File: src/rtl/mem_arbiter.sv
// mem_arbiter: two-port round-robin arbiter in front of a single unified memory.
//   Port A (cpu_*) is the multi-cycle CPU, port B (dma_*) the DMA/boot-loader.
//   One access at a time: IDLE picks an owner and latches its request, ACCESS
//   holds mem_en for MEM_LAT cycles, DONE pulses the owner's ack for one cycle.
// Ports:
//   clk, rst (synchronous, active-low)
//   cpu_req/we/addr/wdata in, cpu_rdata/ack/stall out
//   dma_req/we/addr/wdata in, dma_rdata/ack out
//   mem_en/we/addr/wdata out, mem_rdata in (valid in the last ACCESS cycle)
//   grant (one-hot {dma, cpu}), state (debug view of the FSM)
module mem_arbiter #(
  parameter int ADDR_W  = 32,
  parameter int DATA_W  = 32,
  parameter int MEM_LAT = 2
) (
  input  logic              clk,
  input  logic              rst,
  input  logic              cpu_req,
  input  logic              cpu_we,
  input  logic [ADDR_W-1:0] cpu_addr,
  input  logic [DATA_W-1:0] cpu_wdata,
  output logic [DATA_W-1:0] cpu_rdata,
  output logic              cpu_ack,
  output logic              cpu_stall,
  input  logic              dma_req,
  input  logic              dma_we,
  input  logic [ADDR_W-1:0] dma_addr,
  input  logic [DATA_W-1:0] dma_wdata,
  output logic [DATA_W-1:0] dma_rdata,
  output logic              dma_ack,
  output logic              mem_en,
  output logic              mem_we,
  output logic [ADDR_W-1:0] mem_addr,
  output logic [DATA_W-1:0] mem_wdata,
  input  logic [DATA_W-1:0] mem_rdata,
  output logic [1:0]        grant,
  output logic [1:0]        state
);

  typedef enum logic [1:0] {
    IDLE   = 2'b00,
    ACCESS = 2'b01,
    DONE   = 2'b10
  } state_t;

  localparam logic [3:0] LAST_CNT = 4'(MEM_LAT - 1);

  state_t              state_q, state_d;
  logic [3:0]          cnt_q, cnt_d;
  logic                last_dma_q, last_dma_d;
  logic [1:0]          grant_q, grant_d;
  logic                we_q, we_d;
  logic [ADDR_W-1:0]   mem_addr_q, mem_addr_d;
  logic [DATA_W-1:0]   mem_wdata_q, mem_wdata_d;
  logic [DATA_W-1:0]   cpu_rdata_q, cpu_rdata_d;
  logic [DATA_W-1:0]   dma_rdata_q, dma_rdata_d;
  logic                pick_dma;

  always_comb begin
    state_d     = state_q;
    cnt_d       = cnt_q;
    last_dma_d  = last_dma_q;
    grant_d     = grant_q;
    we_d        = we_q;
    mem_addr_d  = mem_addr_q;
    mem_wdata_d = mem_wdata_q;
    cpu_rdata_d = cpu_rdata_q;
    dma_rdata_d = dma_rdata_q;
    // DMA wins when it is alone, or on a tie when the CPU had the last turn.
    pick_dma    = dma_req & (~cpu_req | ~last_dma_q);

    case (state_q)
      IDLE: begin
        if (cpu_req | dma_req) begin
          grant_d     = pick_dma ? 2'b10 : 2'b01;
          last_dma_d  = pick_dma;
          cnt_d       = 4'd0;
          we_d        = pick_dma ? dma_we    : cpu_we;
          mem_addr_d  = pick_dma ? dma_addr  : cpu_addr;
          mem_wdata_d = pick_dma ? dma_wdata : cpu_wdata;
          state_d     = ACCESS;
        end
      end
      ACCESS: begin
        cnt_d = cnt_q + 4'd1;
        if (cnt_q == LAST_CNT) begin
          state_d = DONE;
          // Memory read data is only valid in this final ACCESS cycle.
          if (!we_q) begin
            if (grant_q[1]) dma_rdata_d = mem_rdata;
            else            cpu_rdata_d = mem_rdata;
          end
        end
      end
      DONE: begin
        state_d = IDLE;
        grant_d = 2'b00;
      end
      default: begin
        state_d = IDLE;
        grant_d = 2'b00;
      end
    endcase
  end

  always_ff @(posedge clk) begin
    if (!rst) begin
      state_q     <= IDLE;
      cnt_q       <= 4'd0;
      last_dma_q  <= 1'b1;
      grant_q     <= 2'b00;
      we_q        <= 1'b0;
      mem_addr_q  <= '0;
      mem_wdata_q <= '0;
      cpu_rdata_q <= '0;
      dma_rdata_q <= '0;
    end else begin
      state_q     <= state_d;
      cnt_q       <= cnt_d;
      last_dma_q  <= last_dma_d;
      grant_q     <= grant_d;
      we_q        <= we_d;
      mem_addr_q  <= mem_addr_d;
      mem_wdata_q <= mem_wdata_d;
      cpu_rdata_q <= cpu_rdata_d;
      dma_rdata_q <= dma_rdata_d;
    end
  end

  // Strobes decode from the state register so reset clears them immediately.
  assign mem_en    = (state_q == ACCESS);
  assign mem_we    = mem_en & we_q;
  assign cpu_ack   = (state_q == DONE) & grant_q[0];
  assign dma_ack   = (state_q == DONE) & grant_q[1];
  assign cpu_stall = cpu_req & ~cpu_ack;
  assign mem_addr  = mem_addr_q;
  assign mem_wdata = mem_wdata_q;
  assign cpu_rdata = cpu_rdata_q;
  assign dma_rdata = dma_rdata_q;
  assign grant     = grant_q;
  assign state     = state_q;

endmodule

File: config.mk
export PLATFORM = asap7
export DESIGN_NAME = mem_arbiter
export DESIGN_NICKNAME = d
export VERILOG_FILES = /design/src/rtl/mem_arbiter.sv
export SDC_FILE = /design/constraint.sdc
export NUM_CORES = 1
export LEC_CHECK = 0
export ABC_AREA = 1
export BUFFER_PORTS_ARGS = -buffer_cell BUFx2_ASAP7_75t_R
export CAP_MARGIN = 20
export CORE_MARGIN = 2
export CORE_UTILIZATION = 52
export CORNER = BC
export CTS_CLUSTER_SIZE = 24
export DETAILED_ROUTE_END_ITERATION = 8
export PLACE_DENSITY = 0.82
export SLEW_MARGIN = 20
export SYNTH_ARGS = -nofsm -noshare
export SYNTH_HDL_FRONTEND = slang
export SYNTH_SLANG_ARGS = --single-unit
File: constraint.sdc
# times in ps, capacitances in fF
create_clock -name clk -period 240 [get_ports clk]
set_clock_uncertainty 5 [all_clocks]
set_input_delay 36 -clock clk [delete_from_list [all_inputs] [get_ports clk]]
set_output_delay 36 -clock clk [all_outputs]
set_load 1 [all_outputs]
# Word level (Yosys, flattened, before mapping)
# Index checks and enable logic that the tools add are counted.
# W data, S select, Z words.
# word_totals
reg_bits,138
latch_bits,0
ram_bits,0
romBits,0
input_bits,166
output_inout_bits,137
wordCells,47
n_memories,0
# op_classes
add_sub_neg,1
mul,0
n_div,0
n_lt_le_gt_ge,0
n_eq_ne,5
n_shift,0
n_mux,11
bitwise,13
reduce_logical,8
# ops
cell,n
$mux W32,2
$mux W2,4
$pmux W2 S2,2
$pmux W4 S2,1
$reduce_and A2 Y1,4
$reduce_and A4 Y1,2
$not A1 Y1,6
$and A1 B1 Y1,5
$add A4 B1 Y4 const B,1
$eq A4 B1 Y1 const B,1
$mux W4,1
$eq A2 B1 Y1 const B,1
$eq A2 B2 Y1 const B,1
$logic_not A2 Y1,1
$ne A2 B1 Y1 const B,1
$ne A2 B2 Y1 const B,1
$or A1 B1 Y1,2
$reduce_bool A2 Y1,1
$mux W1,1

# Longest topological paths before layout
# Gate-level depths: netlist of run 1.
# logic_depth
ltp_word,6
ltp_mapped,8

# Worst setup path after synthesis of run 1
# Ideal clock, no wire load.
# synth_timing
path_type,register to register
from,register cnt_q[1]
to,register cpu_rdata_q[14] (netlist: cpu_rdata[14])
setup_ps,11.6
arrival_ps,163.5
t_required_ps,223.4
slack_ps,59.9
path_stages_with_launch,9
synth_period_minus_slack_ps,180.1
path_cell_list,DFFHQNx1 -> INVx1 -> NOR2x1 -> NAND2x1 -> NOR2x1 -> BUFx3 -> BUFx4f -> NAND3x1 -> AOI21x1
# synth_via
elab_chain_len,2
# synth_rtl
element,line_no,rtl
start: declaration,49,"logic [3:0] cnt_q, cnt_d;"
start signal: assignment,119,cnt_q <= cnt_d;
$eq A4 B1 Y1,86,if (cnt_q == LAST_CNT) begin
$reduce_and A4 Y1 (no line),n/a,
end signal: assignment,125,cpu_rdata_q <= cpu_rdata_d;
end: declaration,55,"logic [DATA_W-1:0] cpu_rdata_q, cpu_rdata_d;"
# No other way between the ends.
# A chain may end at the register's enable or synchronous reset.

# Final worst setup path of run 1
# layout_timing
from,register state_q[1] (netlist: state[1])
to,output port cpu_stall
# layout_via
elab_chain_len,4
# layout_rtl
element,line_no,rtl
start: declaration,48,"state_t state_q, state_d;"
start signal: assignment,118,state_q <= state_d;
$eq A2 B2 Y1,133,assign cpu_ack = (state_q == DONE) & grant_q[0];
$and A1 B1 Y1,133,
$not A1 Y1,135,assign cpu_stall = cpu_req & ~cpu_ack;
$and A1 B1 Y1,135,
end: declaration,24,"output logic cpu_stall,"
# No other way between the ends.

==> results.py, run 1 <==
metrics = {
    "synthesis": {
        "ys_seq_area_share_pct": 35.9,
        "syn_area_sq_um": 112,
        "syn_inst": 887,
        "syn_nets": 1053,
        "synth_seq_cells": 138,
        "yosys_warnings": 1,
        "synth.distinct_cells": 20,
        "synth_area_per_cell_sq_um": 0.126,
        "synth.area.top_cells": "DFFHQNx1 (36%), AOI21x1 (21%), NAND3x1 (9.3%), OAI21x1 (8.9%), INVx1 (6.0%)",
        "synth_top_area_share_pct": 35.9,
        "yosys.area.top_type": "DFFHQNx1",
    },
    "sta": {
        "relSlewSlack_pct": 60.2,
        "hold_violations": 0,
        "holdWs_ps": 2.41,
        "tightest_slew_ps": 127,
        "max_freq_mhz": 4410,
        "fin_setup_tns_ps": 0,
        "period_share_pct": 94.6,
        "slew_viol_final": 0,
        "min_period_ps": 227,
        "rsz0062_at_grt": "false",
        "setup_viol": 0,
    },
    "clock_tree": {
        "cts.sinks": 138,
        "cts-buffers-inserted": 17,
        "clock-root-buffer": "BUFx4",
        "clk_latency_ps": 61,
        "cts_max_path_buffers": 2,
        "cts_setup_buffers": 0,
        "path_clk_slew_ps": 13,
        "h-tree-depth": 4,
        "cts_tree": "built",
    },
    "power": {
        "power.density_mw_per_mm2": 17400,
        "power.leakage_nw": 96.6,
        "max-vdd-ir-drop_mv": 8.49,
    },
    "floorplanning": {
        "die_h_microns": 18.7,
        "core_sq_um": 209,
        "initial_core_util_pct": 53.7,
        "rows": 53,
        "die-area_sq_um": 349,
        "die_width_microns": 18.7,
        "ios": 303,
    },
    "drt": {
        "via_count": 10225,
        "wire_per_inst_microns": 2.23,
        "dr.pass1.iters": 4,
        "drt_iter0_markers": 219,
        "viasPerCell": 6.64,
        "drcViolationCount": 0,
        "wirelength_mm": 3.43,
        "postRouteAntennaNets": 0,
    },
    "setup_path": {
        "r2r_start": "state[1]",
        "critPathLaunch": "state[1]",
        "critPathLaunchType": "flip-flop",
        "worstRegToRegCells": 7,
        "crit_arrival_ps": 186,
        "reg2reg_to": "mem_addr[0]",
        "crit_path_end_kind": "output pin",
        "cpPeakStageDelay_ps": 56,
        "crit_buf_inv": 2,
        "cp_top_family": "flip-flops",
        "regToRegSetupSlack_ps": 26,
        "crit_chain": "INVx2 > NAND2x1 > OA21x2 > BUFx2",
        "critPathKind": "reg2out",
        "worst_ep_required_time_ps": 199,
        "cpMaxStageDelayCell": "DFFHQNx1",
        "crit_fanout": 5,
    },
    "layout": {
        "antenna_cells": 0,
        "drive_gt1_share_pct": 44.5,
        "n_fill_cell": 880,
        "area_growth_pct": 43.0,
        "nNetsFinal": 1586,
    },
    "min_path": {
        "hold_path_startpoint": "mem_rdata[10]",
        "hold_path_depth": 4,
        "hold_path_end": "cpu_rdata[10]",
        "hold_path_class": "in2reg",
    },
    "grt": {
        "grt_util_all_layers_pct": 11.6,
        "grt_pass1_vias": 9831,
        "top_usage_layer": "M3",
        "use_m2_pct": 22.4,
        "grt_max_degree": 49,
        "use_m3_pct": 23.1,
        "grt_pass1_wl_mm": 5.21,
        "grt_use_m4_pct": 6.97,
        "overflow": 0,
    },
    "place": {
        "gp_congestion": 0.578,
        "dp_hpwl_mm": 2.20,
        "io_buffers": 302,
    },
    "job": {
        "cap_viol_max_count": 0,
    },
    "status": {
        "outcome": "completed",
    },
}
==> final cells by class <==
cell class / count / area [sq um] / area share (%)
clock inverter: 7 / 0.700 / 0.437
clock buffer: 25 / 5.77 / 3.61
sequential: 138 / 40.3 / 25.1
timing repair buffer: 588 / 44.6 / 27.9
tap: 106 / 3.09 / 1.93
inverter: 158 / 7.03 / 4.39
multi-input combinational: 517 / 58.6 / 36.6
==> how the worst max path moves through the flow <==
stage / end / slack (ps) / cells past startpoint
4_1_cts: cpu_stall / 11 / 4
5_1_grt: cpu_stall / 4 / 4
3_5_place_dp: dma_rdata[25] / 41 / 7
3_3_place_gp: dma_rdata[29] / 43 / 7
2_1_floorplan: cpu_rdata[14] / 60 / 8
6_report: cpu_stall / 13 / 4
==> metrics by stage <==
| stage | utilization [%] | area, sq um | worst slack (ps) | power [W] | std cells |
|---|---|---|---|---|---|
| 2_1_floorplan | - | 112 | 59.9 | 0.00139 | 887 |
| 3_5_place_dp | 64.6 | 135 | 41.2 | 0.00157 | 1249 |
| 3_3_place_gp | 64.6 | 135 | 42.6 | 0.00156 | 1249 |
| 5_1_grt | 76.7 | 160 | 3.80 | 0.00284 | 1539 |
| 4_1_cts | 76.7 | 160 | 11.0 | 0.00277 | 1538 |
| 6_report | 76.7 | 160 | 13.0 | 0.00278 | 1539 |
==> cell families after synthesis <==
group	share of synthesized area [%]
AND/OR/NAND/NOR	18.4
AO/OA/AOI/OAI	33.9
buffers and inverters	11.7
flip-flops	35.9
==> synth_stat cells <==
| master | n |
|---|---|
| AND2x2 | 4 |
| AND3x1 | 19 |
| AND4x1 | 1 |
| AO21x1 | 52 |
| AOI211x1 | 1 |
| AOI21x1 | 198 |
| BUFx2 | 48 |
| BUFx3 | 13 |
| BUFx4f | 13 |
| DFFHQNx1 | 138 |
| INVx1 | 154 |
| INVx2 | 3 |
| INVx3 | 1 |
| NAND2x1 | 75 |
| NAND2x2 | 3 |
| NAND3x1 | 65 |
| NOR2x1 | 11 |
| NOR2x2 | 1 |
| OA21x2 | 2 |
| OAI21x1 | 85 |
==> sequential cells by signal, indices dropped and copies added (netlist names) <==
name        count
last_dma_q      1
mem_wdata      32
we_q            1
cpu_rdata      32
dma_rdata      32
state           2
grant           2
mem_addr       32
cnt_q           4
==> power breakdown <==
part           total, W  switching [W]  internal, W
Combinational  0.000694       0.000383     0.000311
Clock           0.00111       0.000400     0.000706
Sequential     0.000985      0.0000356     0.000949
Total           0.00278       0.000818      0.00197
==> cells in the final DEF, fill, tap and decap left out, types with 3 or more instances in the layout <==
cell / Yosys / layout
AND2x2: 4 / 4
AND3x1: 19 / 19
AO21x1: 52 / 52
AOI21x1: 198 / 198
BUFx10: 0 / 16
BUFx2: 48 / 561
BUFx24: 0 / 5
BUFx3: 13 / 10
BUFx6f: 0 / 17
DFFHQNx1: 138 / 137
INVx1: 154 / 152
INVx2: 3 / 4
INVx3: 1 / 4
INVx6: 0 / 3
NAND2x1: 75 / 75
NAND2x2: 3 / 3
NAND3x1: 65 / 65
NOR2x1: 11 / 10
OAI21x1: 85 / 85
==> routing by layer <==
metal / routed length [microns] / up-vias / share of wire (%)
M2: 1080 / 5280 / 31
M1: - / 3931 / -
M4: 513 / 204 / 15
M7: 0 / - / 0
M3: 1600 / 810 / 47
M5: 234 / 0 / 6.8
M6: 0 / 0 / 0
==> timing repair <==
item,4_1_cts,5_1_grt
gates resized for setup,0,0
hold buffers,257,1
hold endpoints to repair,133,1
==> worst register-to-register path, delay by kind of cell, from the launching register on <==
kind	cells	stage delay [ps]
AOI/OAI and AO/OA	2	41
buffers and inverters	3	67
and+or+nand+nor	2	43
DFF	1	54
No activity file was read; power rests on OpenSTA's default activity.
==> run 2: changes to the inputs <==
CORE_UTILIZATION = 45   (was 52)
CTS_CLUSTER_DIAMETER = 30   (was unset)
PLACE_DENSITY = 0.73   (was 0.82)
==> run 2 against run 1 <==
Effect of this change:
- register-to-register slack lost 4 ps
- total power shrank 1.3%
- worst hold slack gained 0.57 ps
- sequential share of layout area is essentially flat
- non-clock buffer count shrank 1
- die area grew 12%
- first-iteration DRC count grew 26%
- sequential power shrank 0.6%
- clock power is essentially flat
- setup slack lost 3.6 ps
- fmax shrank 1.6%
- critical path type unchanged
- critical endpoint is now dma_ack
- largest cell class unchanged
==> results.py, run 2 (synthesized netlist as in run 1, its figures left out) <==
metrics = {
    "min_path": {
        "hold_path_class": "in2reg",
        "hold_path_end": "cpu_rdata[11]",
        "hold_path_startpoint": "mem_rdata[11]",
        "hold_path_depth": 4,
    },
    "place": {
        "dp.cells": 1257,
        "gp_congestion": 0.559,
        "dp_hpwl_mm": 2.25,
        "io_buffers": 302,
    },
    "setup_path": {
        "crit_arrival_ps": 190,
        "reg2reg_to": "dma_rdata[2]",
        "regToRegSetupSlack_ps": 22,
        "worstRegToRegCells": 7,
        "crit_path_end_kind": "output pin",
        "critPathLaunchType": "flip-flop",
        "crit_fanout": 27,
        "critPathKind": "reg2out",
        "worst_ep_required_time_ps": 199,
        "r2r_start": "cnt_q[1]",
    },
    "floorplanning": {
        "initial_core_util_pct": 46.3,
        "core_sq_um": 242,
        "die_h_microns": 19.8,
        "die-area_sq_um": 391,
        "rows": 57,
        "die_width_microns": 19.8,
        "ios": 303,
    },
    "layout": {
        "mostFrequentLayoutCells": "BUFx2 (562), AOI21x1 (198), INVx1 (152)",
        "area_growth_pct": 42.8,
        "final_common_cell": "BUFx2",
        "drive_gt1_share_pct": 44.5,
        "antenna_cells": 0,
        "fin_cells": 1546,
        "nNetsFinal": 1585,
    },
    "sta": {
        "relSlewSlack_pct": 43.4,
        "hold_violations": 0,
        "min_period_ps": 231,
        "tightest_slew_ps": 181,
        "setup_viol": 0,
        "rsz0062_at_grt": "false",
        "fin_setup_tns_ps": 0,
        "slew_viol_final": 0,
        "max_freq_mhz": 4340,
        "period_share_pct": 96.1,
    },
    "drt": {
        "drt_iter0_markers": 275,
        "wl_m2_mm": 1.08,
        "m4_length_microns": 448,
        "via_count": 9942,
        "viasPerCell": 6.43,
        "postRouteAntennaNets": 0,
        "wl_m3_mm": 1.53,
        "wire_per_inst_microns": 2.13,
        "drcViolationCount": 0,
        "wirelength_mm": 3.29,
        "dr.pass1.iters": 4,
    },
    "clock_tree": {
        "clk_latency_ps": 61,
        "cts_tree": "built",
        "clock-root-buffer": "BUFx4",
        "cts-buffers-inserted": 17,
        "cts_resized": 0,
        "cts.sinks": 138,
        "h-tree-depth": 4,
        "cts_max_path_buffers": 2,
        "path_clk_slew_ps": 14,
    },
    "status": {
        "outcome": "completed",
    },
    "grt": {
        "grt_util_all_layers_pct": 10.0,
        "overflow": 0,
        "grt_pass1_vias": 9575,
        "grt_pass1_wl_mm": 5.08,
        "grt_max_degree": 49,
    },
    "power": {
        "max-vdd-ir-drop_mv": 7.09,
        "power.leakage_nw": 95.4,
        "p_total_w": 0.00275,
        "power.density_mw_per_mm2": 17200,
    },
    "job": {
        "cap_viol_max_count": 0,
    },
}
==> run 2: layout make-up <==
cell class                      count  area (sq um)
Clock inverter                      7         0.933
Inverter                          158          7.03
Sequential cell                   138          40.3
Fill cell                        1146          82.0
Timing Repair Buffer              587          44.1
Multi-Input combinational cell    517          58.6
Clock buffer                       25          5.57
Tap cell                          114          3.32
==> run 2: repair_timing <==
item | CTS | global route
setup buffers | 0 | 0
hold endpoints to repair | 133 | 0
hold buffers | 257 | 0
==> run 2: power by group <==
group          switching (W)  internal (W)
logic               0.000380      0.000310
clock network       0.000399      0.000680
registers          0.0000304      0.000949
==> run 2: metrics by stage <==
step	utilization (%)	cell area (sq um)	worst slack (ps)	hold slack, ps
global placement	55.7	135	42.0	38.1
global route	66.1	160	0.341	0.0878
finish	66.1	160	9.41	2.98
CTS	66.1	160	3.08	0.716
floorplan	-	112	59.9	32.0
detailed placement	55.7	135	38.6	38.4
==> run 2: critical path, cell delays in order (launching register included) <==
cell and delay [ps]:
DFFHQNx2 45, BUFx3 44, NOR2x1 18, BUFx2 19
==> run 2: how the worst max path moves through the flow <==
stage | startpoint | to | slack, ps | cells past startpoint
floorplan | cnt_q[1] | cpu_rdata[14] | 60 | 8
global placement | state[0] | dma_rdata[26] | 42 | 7
detailed placement | state[0] | dma_rdata[26] | 39 | 7
CTS | grant[1] | dma_ack | 3 | 3
global route | grant[1] | dma_ack | 0.3 | 3
finish | grant[1] | dma_ack | 9 | 3
==> run 2: layer usage <==
layer  global-route usage, %  part of all wire [%]  vias up
M5                      4.13                   7.1        2
M1                         -                     -     3929
M7                         0                     0        -
M3                      19.8                    46      699
M6                         0                     0        0
M2                      19.6                    33     5118
M4                      5.72                    14      194
==> run 3: changes to the inputs <==
ABC_AREA = unset   (was 1)
BUFFER_PORTS_ARGS = -buffer_cell BUFx4_ASAP7_75t_R   (was -buffer_cell BUFx2_ASAP7_75t_R)
PLACE_DENSITY = 0.75   (was 0.73)
==> run 3 against run 2 <==
Effect of this change:
- synthesized cell count shrank 13%
- setup slack gained 1.6 ps
- wire length shrank 12%
- largest power group unchanged
- critical endpoint unchanged
- critical path type unchanged
==> results.py, run 3 <==
metrics = {
    "status": {
        "outcome": "completed",
    },
    "synthesis": {
        "ys.flop_type": "DFFHQNx1",
        "yosys.area.top_type": "DFFHQNx1",
        "synth_commonest_cells": "DFFHQNx1 (138), INVx1 (137), OA21x2 (117)",
        "synth_top_area_share_pct": 42.0,
        "syn_inst": 769,
        "synth.area.top_cells": "DFFHQNx1 (42%), OA211x2 (14%), OA21x2 (12%), OR4x1 (6.9%), INVx1 (6.2%)",
        "ys_seq_area_share_pct": 42.0,
        "async_flop_share_pct": 0,
        "synth.distinct_cells": 22,
        "yosys_warnings": 1,
        "synth_area_per_cell_sq_um": 0.125,
        "yosysMostFrequentCell": "DFFHQNx1",
        "syn_nets": 935,
        "synth_seq_cells": 138,
        "syn_area_sq_um": 95.9,
    },
    "clock_tree": {
        "path_clk_slew_ps": 13,
        "cts.sinks": 138,
        "clock-root-buffer": "BUFx4",
        "cts_setup_buffers": 0,
        "h-tree-depth": 4,
        "cts_max_path_buffers": 2,
        "cts-buffers-inserted": 17,
        "clk_latency_ps": 61,
        "cts_tree": "built",
    },
    "drt": {
        "drt_iter0_markers": 142,
        "m4_length_microns": 494,
        "wire_per_inst_microns": 2.41,
        "dr.pass1.iters": 3,
        "wl_m2_mm": 1.02,
        "wl_m3_mm": 1.19,
        "wirelength_mm": 2.89,
        "drcViolationCount": 0,
        "postRouteAntennaNets": 0,
        "via_count": 8460,
        "viasPerCell": 7.04,
    },
    "place": {
        "postPlaceCellArea_sq_um": 126,
        "dp_hpwl_mm": 2.17,
        "dp.cells": 1123,
        "gp_congestion": 0.542,
        "pre_cts_ws_ps": 31.5,
        "io_buffers": 302,
    },
    "layout": {
        "area_growth_pct": 42.0,
        "finish.utilization_pct": 65.5,
        "mostFrequentLayoutCells": "BUFx4 (303), DFFHQNx1 (138), INVx1 (137)",
        "drive_gt1_share_pct": 60.3,
        "antenna_cells": 0,
        "fin_area_sq_um": 136,
        "final_common_cell": "BUFx4",
        "nNetsFinal": 1250,
        "fin_cells": 1202,
    },
    "floorplanning": {
        "core_sq_um": 208,
        "die_width_microns": 18.6,
        "rows": 53,
        "die-area_sq_um": 346,
        "die_h_microns": 18.6,
        "ios": 303,
        "initial_core_util_pct": 46.1,
    },
    "grt": {
        "grt_util_all_layers_pct": 9.79,
        "grt_pass1_vias": 7730,
        "grt_max_degree": 65,
        "overflow": 0,
        "grt_pass1_wl_mm": 4.30,
    },
    "sta": {
        "tightest_slew_ps": 113,
        "setup_viol": 0,
        "hold_violations": 0,
        "period_share_pct": 95.4,
        "min_period_ps": 229,
        "max_freq_mhz": 4370,
        "fin_ws_ps": 11.0,
        "slew_viol_final": 0,
        "relSlewSlack_pct": 64.7,
        "rsz0062_at_grt": "false",
        "fin_setup_tns_ps": 0,
    },
    "setup_path": {
        "crit_path_end_kind": "output pin",
        "critPathKind": "reg2out",
        "crit_arrival_ps": 188,
        "worst_ep_required_time_ps": 199,
        "critPathLaunchType": "flip-flop",
        "crit_fanout": 34,
    },
    "power": {
        "switchingPower_w": 0.000678,
        "power.leakage_nw": 91.6,
        "power.density_mw_per_mm2": 20000,
        "p_int_w": 0.00205,
        "max-vdd-ir-drop_mv": 6.25,
        "power_switching_share_pct": 24.9,
        "sequentialPowerShare_pct": 36.4,
        "comb_power_share_pct": 23.7,
        "clock_power_share_pct": 39.9,
    },
    "min_path": {
        "hold_path_class": "in2reg",
    },
    "job": {
        "cap_viol_max_count": 0,
    },
}
run 3: worst paths after layout:
kind | from | endpoint | slack (ps) | depth (start not counted)
min reg2reg | state[1] | grant[1] | 44 | 2
max reg2reg | state[1] | mem_addr[21] | 24 | 7
max | grant[1] | dma_ack | 11 | 4
min | cpu_wdata[17] | mem_wdata[17] | 3 | 3
run 3: worst max-delay path, stage by stage, from the launching register on:
cell	delay (ps)
DFFHQNx1	40
INVx1	12
BUFx5	31
AND3x1	24
BUFx4	19
run 3: power by group through the flow:
stage | Clock, W | Combinational [W] | Sequential, W
final | 0.00109 | 0.000645 | 0.000990
after global routing | 0.00112 | 0.000673 | 0.000993
after CTS | 0.00110 | 0.000637 | 0.000991
after detailed placement | 0 | 0.000627 | 0.00102
after global placement | 0 | 0.000626 | 0.00102
after floorplan | 0 | 0.000388 | 0.00101
run 3: timing repair:
item / 4_1_cts / 5_1_grt
pin swaps: 0 / 0
hold endpoints to repair: 17 / 25
hold buffers: 19 / 29
resized for setup: 1 / 1
setup endpoints to repair: 1 / 1
run 3: layout make-up:
class                           instances  area, sq um
Clock buffer                           24         5.66
Clock inverter                          7        0.933
Fill cell                            1110         71.7
Inverter                              139         6.14
Multi-Input combinational cell        413         43.2
Sequential cell                       138         40.2
Tap cell                              106         3.09
Timing Repair Buffer                  375         36.9
run 3: metal layers:
metal | vias to the layer above | global-route usage [%] | share of wire (%)
M1 | 3313 | - | -
M2 | 4339 | 19.8 | 35
M3 | 650 | 16.5 | 41
M4 | 158 | 8.06 | 17
M5 | 0 | 4.47 | 6.5
M6 | 0 | 0 | 0
M7 | - | 0 | 0
run 3: kinds of logic after synthesis:
kind of cell	share of synthesized area, %
AOI/OAI and AO/OA	33.5
buffers and inverters	13.0
and+or+nand+nor	11.5
DFF	42.0
run 3: through the flow:
stage	hold slack [ps]	total power [W]
2_1_floorplan	43.8	0.00140
3_3_place_gp	44.2	0.00164
3_5_place_dp	45.0	0.00164
4_1_cts	0.0133	0.00272
5_1_grt	0.216	0.00279
6_report	2.62	0.00272
